==> config.mk <==
export PLATFORM = asap7
export DESIGN_NAME = arbitration_receiver
export DESIGN_NICKNAME = d
export VERILOG_FILES = /design/src/rtl/arbitration_receiver.sv
export SDC_FILE = /design/constraint.sdc
export NUM_CORES = 1
export LEC_CHECK = 0
export BUFFER_PORTS_ARGS = -buffer_cell BUFx2_ASAP7_75t_R
export CAP_MARGIN = 20
export CORE_UTILIZATION = 45
export CORNER = WC
export DETAILED_ROUTE_END_ITERATION = 6
export PLACE_DENSITY = 0.71
export SETUP_SLACK_MARGIN = 5.0
export SLEW_MARGIN = 40
export SYNTH_ARGS = -nofsm -noshare
export SYNTH_HDL_FRONTEND = slang
export SYNTH_SLANG_ARGS = --single-unit
export TNS_END_PERCENT = 30
==> constraint.sdc <==
# times in ps, capacitances in fF
create_clock -name CLK -period 647 [get_ports CLK]
set_input_delay 129.4 -clock CLK [delete_from_list [all_inputs] [get_ports CLK]]
set_output_delay 129.4 -clock CLK [all_outputs]
set_load 10 [all_outputs]
==> src/rtl/arbitration_receiver.sv <==
// Receive-side link arbiter: classifies decoded commas, raises credit/ack events,
// and reframes START/DATA/END symbols into a checked flit stream for the RX FIFO.

package phy_types_pkg;
    typedef enum logic [2:0] {
        NADA_SEL,
        START_PACKET_SEL,
        END_PACKET_SEL,
        DATA_SEL,
        GRTCRED0_SEL,
        GRTCRED1_SEL,
        ACK_SEL
    } comma_sel_t;
endpackage

package chiplet_types_pkg;
    typedef logic [31:0] flit_t;

    // Header flit carries the packet length in flits (header included) in its low 9 bits.
    function automatic logic [8:0] expected_num_flits(input flit_t hdr);
        return hdr[8:0];
    endfunction
endpackage

module arbitration_receiver
    import phy_types_pkg::*;
    import chiplet_types_pkg::*;
#(
    parameter int unsigned MAX_FLITS = 511
) (
    input  logic       CLK,
    input  logic       nRST,
    input  logic       dec_valid,
    input  comma_sel_t dec_comma_sel,
    input  flit_t      dec_flit,
    input  flit_t      dec_header,
    input  logic       dec_err,
    input  logic       fifo_full,
    input  logic       err_clear,
    output flit_t      flit_out,
    output logic       flit_wen,
    output logic       pkt_last,
    output logic       pkt_abort,
    output logic       grtcred0_rcvd,
    output logic       grtcred1_rcvd,
    output logic       ack_rcvd,
    output flit_t      ack_header,
    output logic       err_framing,
    output logic       err_overflow,
    output logic       err_code
);

    typedef enum logic [1:0] {IDLE, HEADER, PAYLOAD, DISCARD} state_t;

    state_t     state, state_n;
    logic [8:0] count, count_n;
    logic [8:0] size, size_n;
    logic [9:0] hdr_size;
    flit_t      flit_n, ack_header_n;
    logic       wen_n, last_n, abort_n, g0_n, g1_n, ack_n;
    logic       new_framing, new_overflow, new_code;
    logic       in_packet;

    always_comb begin
        state_n      = state;
        count_n      = count;
        size_n       = size;
        flit_n       = flit_out;
        ack_header_n = ack_header;
        wen_n        = 1'b0;
        last_n       = 1'b0;
        abort_n      = 1'b0;
        g0_n         = 1'b0;
        g1_n         = 1'b0;
        ack_n        = 1'b0;
        new_framing  = 1'b0;
        new_overflow = 1'b0;
        new_code     = 1'b0;
        // Extra top bit keeps the upper-bound check meaningful for any MAX_FLITS.
        hdr_size     = {1'b0, expected_num_flits(dec_flit)};
        in_packet    = (state == HEADER) || (state == PAYLOAD);

        if (dec_valid) begin
            if (dec_err) begin
                new_code = 1'b1;
                if (in_packet) begin
                    abort_n = 1'b1;
                    state_n = DISCARD;
                end
            end else begin
                case (dec_comma_sel)
                    GRTCRED0_SEL: g0_n = 1'b1;
                    GRTCRED1_SEL: g1_n = 1'b1;
                    ACK_SEL: begin
                        ack_n        = 1'b1;
                        ack_header_n = dec_header;
                    end
                    START_PACKET_SEL: begin
                        if (in_packet) begin
                            new_framing = 1'b1;
                            abort_n     = 1'b1;
                        end
                        state_n = HEADER;
                        count_n = '0;
                    end
                    DATA_SEL: begin
                        case (state)
                            IDLE: new_framing = 1'b1;
                            HEADER: begin
                                if (hdr_size == '0 || hdr_size > 10'(MAX_FLITS)) begin
                                    new_framing = 1'b1;
                                    abort_n     = 1'b1;
                                    state_n     = DISCARD;
                                end else if (fifo_full) begin
                                    new_overflow = 1'b1;
                                    abort_n      = 1'b1;
                                    state_n      = DISCARD;
                                end else begin
                                    wen_n   = 1'b1;
                                    flit_n  = dec_flit;
                                    count_n = 9'd1;
                                    size_n  = hdr_size[8:0];
                                    last_n  = (hdr_size == 10'd1);
                                    state_n = PAYLOAD;
                                end
                            end
                            PAYLOAD: begin
                                if (count == size) begin
                                    new_framing = 1'b1;
                                    abort_n     = 1'b1;
                                    state_n     = DISCARD;
                                end else if (fifo_full) begin
                                    new_overflow = 1'b1;
                                    abort_n      = 1'b1;
                                    state_n      = DISCARD;
                                end else begin
                                    wen_n   = 1'b1;
                                    flit_n  = dec_flit;
                                    count_n = count + 9'd1;
                                    last_n  = (count + 9'd1 == size);
                                end
                            end
                            default: ;
                        endcase
                    end
                    END_PACKET_SEL: begin
                        case (state)
                            IDLE: new_framing = 1'b1;
                            HEADER: begin
                                new_framing = 1'b1;
                                abort_n     = 1'b1;
                                state_n     = IDLE;
                            end
                            PAYLOAD: begin
                                if (count != size) begin
                                    new_framing = 1'b1;
                                    abort_n     = 1'b1;
                                end
                                state_n = IDLE;
                            end
                            default: state_n = IDLE;
                        endcase
                    end
                    default: ;
                endcase
            end
        end
    end

    always_ff @(posedge CLK) begin
        if (!nRST) begin
            state         <= IDLE;
            count         <= '0;
            size          <= '0;
            flit_out      <= '0;
            flit_wen      <= 1'b0;
            pkt_last      <= 1'b0;
            pkt_abort     <= 1'b0;
            grtcred0_rcvd <= 1'b0;
            grtcred1_rcvd <= 1'b0;
            ack_rcvd      <= 1'b0;
            ack_header    <= '0;
            err_framing   <= 1'b0;
            err_overflow  <= 1'b0;
            err_code      <= 1'b0;
        end else begin
            state         <= state_n;
            count         <= count_n;
            size          <= size_n;
            flit_out      <= flit_n;
            flit_wen      <= wen_n;
            pkt_last      <= last_n;
            pkt_abort     <= abort_n;
            grtcred0_rcvd <= g0_n;
            grtcred1_rcvd <= g1_n;
            ack_rcvd      <= ack_n;
            ack_header    <= ack_header_n;
            // A fresh error in the clearing cycle keeps its bit set.
            err_framing   <= (err_framing  & ~err_clear) | new_framing;
            err_overflow  <= (err_overflow & ~err_clear) | new_overflow;
            err_code      <= (err_code     & ~err_clear) | new_code;
        end
    end

endmodule

---- After elaboration in Yosys (flattened, before gate mapping) ----
Cells that the tools add are included.
word-level totals
  register bits ........................... 93
  output and inout port bits .............. 73
  word-level logic and storage cells ...... 121
operators by class
  $add $sub $neg .......................... 1
  eq/ne operators ......................... 23
  multiplexer cells ....................... 55
  bitwise gates (word level) .............. 13
  reductions and logical operators ........ 15
operators with widths
  operator                                                               count
  32-bit two-way mux                                                     3
  32-bit one-hot mux with 2 select lines                                 1
  9-bit two-way mux                                                      4
  9-bit one-hot mux with 2 select lines                                  2
  1-bit two-way mux                                                      29
  9-bit equality test                                                    2
  3-bit inequality test, second input constant                           6
  6-bit AND reduction                                                    3
  1-bit one-hot mux with 2 select lines                                  6
  2-bit two-way mux                                                      5
  9-bit by 1-bit adder with 9-bit output, second input constant          1
  3-bit equality test, second input constant                             3
  9-bit by 1-bit equality test with 1-bit output, second input constant  1
  9-bit logical NOT                                                      1
  9-bit inequality test                                                  1
  1-bit one-hot mux with 3 select lines                                  3
  8-bit AND reduction                                                    1
  1-bit NOT                                                              7
  3-bit by 2-bit equality test with 1-bit output, second input constant  2
  2-bit one-hot mux with 3 select lines                                  1
  5-bit inequality test, second input constant                           1
  2-bit inequality test, second input constant                           2
  4-bit inequality test, second input constant                           1
  2-bit one-hot mux with 2 select lines                                  1
  other kinds (15)                                                       20

---- Logic depth before layout (Yosys ltp) ----
Gate-level depths: netlist (run 1).
  depth in word-level cells ............... 7
  mapped depth ............................ 10
  gate-level depth less buffers ........... 7

---- Worst setup path after synthesis (run 1) ----
OpenSTA, ideal clock, no wires.
  kind .................................... input port to flip-flop
  from .................................... in dec_comma_sel[0]
  to ...................................... reg flit_out[4]
  setup time .............................. 27.6 ps
  arrival ................................. 513.5 ps
  required time ........................... 619.4 ps
  setup slack ............................. 105.9 ps
  cell stages on the path ................. 10
  cells stage by stage .................... BUFx3 -> INVx1 -> OR3x1 -> OR4x1 -> OR3x1 -> BUFx3 -> BUFx3 -> NAND2x1 -> OA211x2 -> BUFx2
between the ends
  word-level cells in the longest chain between the ends .. 2
ends and longest elaborated chain
  element                                         RTL line  text
  start: declaration                              34        input comma_sel_t dec_comma_sel,
  3-bit by 2-bit equality test with 1-bit output  91        case (dec_comma_sel)
  6-bit AND reduction (no line)                   n/a
  end signal: assignment                          190       flit_out <= flit_n;
  end: declaration                                40        output flit_t flit_out,
Every way passes these cells.
A chain may end at the register's enable or synchronous reset.

---- Worst setup path in the final report (run 1) ----
  from .................................... reg count[0]
  to ...................................... reg pkt_last
between the ends
  word-level cells in the longest chain between the ends .. 5
  elaborated cells between the ends (all ways) .. 6
ends and longest elaborated chain
  element                                  RTL line  text
  start: declaration                       56        logic [8:0] count, count_n;
  start signal: assignment                 188       count <= count_n;
  9-bit by 1-bit adder with 9-bit output   140       last_n = (count + 9'd1 == size);
  9-bit equality test                      140
  1-bit two-way mux                        132       end else if (fifo_full) begin
  1-bit two-way mux *                      128       if (count == size) begin
  1-bit one-hot mux with 2 select lines *  107       case (state)
  end signal: assignment                   192       pkt_last <= last_n;
  end: declaration                         42        output logic pkt_last,
Mark *: on every way between the ends. The rest lies on a longest branch, timed or not.

==> results of run 1 <==
## metrics by stage
stage               hold slack [ps]  std cells  total power [mW]  utilization  worst slack, ps
floorplan                       132        594             0.164            -              106
global placement               99.3        715             0.171        0.496             93.4
detailed placement              102        718             0.172        0.498             89.5
CTS                            62.5        734             0.266        0.513              100
global route                   59.6        736             0.272        0.518             85.8
finish                         67.6        736             0.265        0.518             94.2
## critical path: cells and delay by family, from the launching register on
kind | cells | cell delay [ps]
AOI/OAI and AO/OA | 3 | 118
DFF | 1 | 134
and+or+nand+nor | 4 | 282
## path summary, 6_finish.rpt
check / from / slack, ps / end
max: count[0]$_SDFFE_PN0P_ / 94 / pkt_last$_SDFF_PP0_
min: dec_comma_sel[2] / 68 / grtcred0_rcvd$_SDFF_PP0_
max reg2reg: count[0]$_SDFFE_PN0P_ / 94 / pkt_last$_SDFF_PP0_
min reg2reg: err_overflow$_SDFF_PN0_ / 102 / err_overflow$_SDFF_PN0_
## flip-flops by register name, summed over array words and instances (netlist names)
| name | flops |
|---|---|
| err_overflow | 1 |
| pkt_last | 1 |
| ack_header | 32 |
| grtcred0_rcvd | 1 |
| state | 2 |
| flit_wen | 1 |
| size | 9 |
| flit_out | 32 |
| count | 9 |
| pkt_abort | 1 |
| grtcred1_rcvd | 1 |
| err_framing | 1 |
| err_code | 1 |
| ack_rcvd | 1 |
## power groups by stage
stage                     Sequential [mW]  Clock (mW)  Combinational (mW)
after global routing                0.138       0.104              0.0298
after floorplan                     0.143           0              0.0215
after detailed placement            0.143           0              0.0282
final                               0.138      0.0985              0.0285
after CTS                           0.138       0.100              0.0283
after global placement              0.143           0              0.0281
## synthesized netlist by cell type (all sizes together)
cell,n,area share
AO221,2,0.0042
OAI22,1,0.0021
AOI211,1,0.0025
AND3,19,0.024
AND5,3,0.0050
INV,102,0.064
OR5,3,0.0050
OA211,79,0.13
OR3,9,0.011
OR2,4,0.0050
OR4,11,0.016
AND2,7,0.0088
XOR2,1,0.0023
AO21,12,0.015
NOR2,8,0.010
DFFHQN,93,0.39
BUF,117,0.12
NOR3,1,0.0023
AO32,11,0.018
NAND3,2,0.0046
OA21,6,0.0088
AND4,9,0.013
XNOR2,13,0.030
NAND2,80,0.10
## cell type report
cell class              instances  area share
multi-input cells             282       0.378
repair buffers                153       0.152
inverters                     102      0.0574
flip-flops and latches         93       0.349
well taps                      90      0.0337
clock buffers                  16      0.0306
## cells in the final DEF, fill, tap and decap left out, types with 3 or more instances in the layout
cell type and count:
DFFHQNx1 93, NOR2x1 8, NAND2x1 80, AND3x1 18, INVx1 102, BUFx3 5
OR5x1 3, BUFx4 9, OR4x1 11, OA211x2 79, AND2x2 7, OR2x2 4
XNOR2x2 13, AND4x1 9, AO21x1 12, OR3x1 9, AO32x1 11, OA21x2 6
AND5x1 3, BUFx2 146
## cells by family (layout without fill, tap and decap cells)
| logic type | Yosys count | after routing | synth area share |
|---|---|---|---|
| simple gates | 156 | 156 | 0.206 |
| buf+inv | 219 | 271 | 0.189 |
| compound gates | 112 | 112 | 0.183 |
| flops | 93 | 93 | 0.389 |
| xor+xnor | 14 | 14 | 0.0322 |
## layer usage
metal,routed length [um],share of wire,GRT usage
M5,70,0.052,0.0356
M2,508,0.38,0.176
M3,601,0.45,0.140
M6,0,0,0
M4,157,0.12,0.0353
M7,0,0,0
==> impl_metrics.toml, run 1 <==
[power]
leakage_nw = 1130
irDropWorstVdd_mv = 1.16
clkPwrFrac = 0.372
p_sw_frac = 0.228
internal-power_mw = 0.203
power_per_cell_area_mw_per_mm2 = 3400
combPwrFrac = 0.108
seq_power_share = 0.520
power.switching_mw = 0.0603

[finish]
area_growth_pct = 11.7
final_cell_area_um2 = 77.8
num-nets-final = 714
regArea_um2 = 27.1
num_antenna_cells = 0
fillers = 758
drive_gt1_frac = 0.433
multi_input_area_um2 = 29.4

[setup_path]
path_common_cell = "OR4x1"
cp_max_fo = 10
cp.required_ps = 727
cp.arrival_ps = 632
critical_path_class = "reg2reg"
path_cells = "OR3x1 -> OR4x1 -> OR4x1 -> OA211x2 -> AOI211x1 -> AO32x1 -> AND3x2"
endpoint_kind = "flip-flop"
cp_slowest_cell = "DFFHQNx1"
r2r_cells = 7
cp-start-kind = "flip-flop"
slowest_delay_ps = 134

[synth]
synth_fp_nets = 667
ys_seq_area_frac = 0.389
ys_warn_count = 1
synth.distinct_cells = 27
yosys_register_bits = 93
netlist_area_um2 = 69.6
avgSynthCellArea_um2 = 0.117
syn-instance-count = 594

[timing]
setup-tns-final_ps = 0
finClkSkew_ps = 6.13
worst_slew_pin_slew_ps = 168
post-route-period-util = 0.854
clock.fmax_mhz = 1810
hold_viol = 0
fin_crit_ps = 553
rsz0062_at_grt = "false"
setup_violations = 0
timing.final.max_slew_violations = 0
max_slew_margin = 0.474

[clocking]
cts_max_level = 3
numCtsBuffers = 9
cts_max_path_buffers = 2
post-cts-setup-buffers = 0
worstSkewPairLatency_ps = 96
clk_pin_slew_ps = 39
numClockSinks = 93
root_buffer = "BUFx4"
cts_tree = "done"
holdBufCountCts = 0
cts-resized-gates = 0

[floorplan]
core_area_um2 = 150
die_w_um = 14.4
rows = 45
ios = 146
start_util = 0.463
die_h_um = 14.4
die-area_um2 = 208

[run]
maxCapViolCount = 0

[place]
place.gp.congestion = 0.578
dp_hpwl_um = 995
io_buffer_count = 145
post_dp_cell_area_um2 = 74.8

[run_status]
status = "finished, final reports clean"

[grt]
track_usage = 0.0783
grt_pass1_wl_um = 2140
grt_pass1_vias = 4548
grt_start_max_net_pins = 66
grt-ovfl-total = 0

[routing]
drt_pre_antenna_iters = 4
drtAntennaViolNets = 0
drc = 0
wirelength_um = 1340
via_per_inst = 6.49
vias = 4775
wl_per_cell_um = 1.82
first_iter_violations = 127

[worst_hold_path]
whs_path_depth = 2
hold_path_class = "in2reg"
Note: power is estimated with default switching activity, not from simulation.
==> run 2: changes to the inputs <==
--- a/config.mk
+++ b/config.mk
@@ -11,6 +11,7 @@
 export CORNER = WC
 export DETAILED_ROUTE_END_ITERATION = 6
 export PLACE_DENSITY = 0.71
+export REMOVE_ABC_BUFFERS = 1
 export SETUP_SLACK_MARGIN = 5.0
 export SLEW_MARGIN = 40
 export SYNTH_ARGS = -nofsm -noshare
==> impl_metrics.toml, run 2 (synthesis results as in run 1) <==
[run_status]
status = "finished, final reports clean"

[timing]
rsz0062_at_grt = "false"
timing.final.max_slew_violations = 0
post-route-period-util = 0.860
max_slew_margin = 0.452
worst_hold_slack_ps = 70.9
finClkSkew_ps = 6.04
fin_crit_ps = 556
setup-tns-final_ps = 0
hold_viol = 0
worst_slew_pin_slew_ps = 175
clock.fmax_mhz = 1800
setup_violations = 0

[clocking]
cts-resized-gates = 0
clk_pin_slew_ps = 36
holdBufCountCts = 0
cts_max_level = 3
numClockSinks = 93
worstSkewPairLatency_ps = 93
post-cts-setup-buffers = 0
root_buffer = "BUFx4"
cts_max_path_buffers = 2
numCtsBuffers = 9
cts_tree = "done"

[finish]
final_cell_mix = "BUFx2 (147), INVx1 (102), DFFHQNx1 (93)"
area_growth_pct = 10.8
num-nets-final = 714
num_antenna_cells = 0
reg_top3 = "ack_header (32), flit_out (32)"
fillers = 774
final_util = 0.513
final_common_cell = "BUFx2"
drive_gt1_frac = 0.433
regArea_um2 = 27.1
multi_input_area_um2 = 29.4

[routing]
vias = 4811
drt_pre_antenna_iters = 4
first_iter_violations = 139
drc = 0
drtAntennaViolNets = 0
wl_m4_um = 165
drt-m2-wl_um = 532
via_per_inst = 6.55
wirelength_um = 1340
wl_per_cell_um = 1.82
wl_m3_um = 572

[setup_path]
cp.arrival_ps = 629
r2r_cells = 7
critical_path_class = "reg2reg"
endpoint_kind = "flip-flop"
reg2reg_to = "pkt_last$_SDFF_PP0_"
rrSetupSlack_ps = 91
regToRegStartpoint = "count[0]$_SDFFE_PN0P_"
cp-start-kind = "flip-flop"
cp.required_ps = 719
cp_max_fo = 10

[grt]
grt-ovfl-total = 0
grt_pass1_wl_um = 2130
grt_pass1_vias = 4477
grt_start_max_net_pins = 66
track_usage = 0.0777

[power]
power_per_cell_area_mw_per_mm2 = 3140
leakage_nw = 1120
irDropWorstVdd_mv = 0.852

[place]
io_buffer_count = 145
dp_hpwl_um = 997
place.gp.congestion = 0.550

[worst_hold_path]
whs_path_depth = 2
min_to = "grtcred0_rcvd$_SDFF_PP0_"
hold_start = "dec_comma_sel[2]"
hold_path_class = "in2reg"

[floorplan]
core_area_um2 = 150
ios = 146
rows = 45
die_w_um = 14.4
die_h_um = 14.4
start_util = 0.463
die-area_um2 = 208

[run]
maxCapViolCount = 0
## run 2: metal layers
metal | GRT usage | part of all wire
M7 | 0 | 0
M6 | 0 | 0
M5 | 0.0344 | 0.049
M4 | 0.0298 | 0.12
M3 | 0.137 | 0.43
M2 | 0.183 | 0.40
## run 2: worst max-delay path by stage
stage	start	endpoint	slack, ps	cells after the start
3_3_place_gp	dec_comma_sel[0]	flit_out[6]$_SDFFE_PN0P_	76	8
3_5_place_dp	dec_comma_sel[0]	flit_out[1]$_SDFFE_PN0P_	83	8
4_1_cts	count[0]$_SDFFE_PN0P_	pkt_last$_SDFF_PP0_	91	7
6_report	count[0]$_SDFFE_PN0P_	pkt_last$_SDFF_PP0_	91	7
5_1_grt	count[0]$_SDFFE_PN0P_	pkt_last$_SDFF_PP0_	77	7
2_1_floorplan	dec_flit[4]	flit_out[0]$_SDFFE_PN0P_	-88	5
## run 2: power by group
part / switching, mW / leakage, nW / internal (mW)
clock network: 0.0407 / 28.1 / 0.0354
logic: 0.0157 / 856 / 0.0120
registers: 0.00165 / 235 / 0.136
## run 2: final cells by class
type / count / area share
Timing Repair Buffer: 153 / 0.154
Inverter: 102 / 0.0578
Tap cell: 90 / 0.0340
Multi-Input combinational cell: 282 / 0.381
Clock buffer: 15 / 0.0216
Sequential cell: 93 / 0.352
## run 2: critical path, stage by stage, from the launching register on
cell	delay (ps)
DFFHQNx1	131
OR3x1	84
OR4x1	92
OR4x1	66
OA211x2	59
AOI211x1	21
AO32x1	39
AND3x2	41
## run 2: metrics by stage
step / power (mW) / std cells / setup WS, ps / cell area [um^2]
floorplan: 0.160 / 477 / -88.1 / 60.9
global placement: 0.172 / 715 / 76.4 / 74.6
detailed placement: 0.172 / 718 / 82.8 / 74.8
CTS: 0.244 / 733 / 91.1 / 76.5
global route: 0.250 / 735 / 77.5 / 77.1
finish: 0.242 / 735 / 90.7 / 77.1
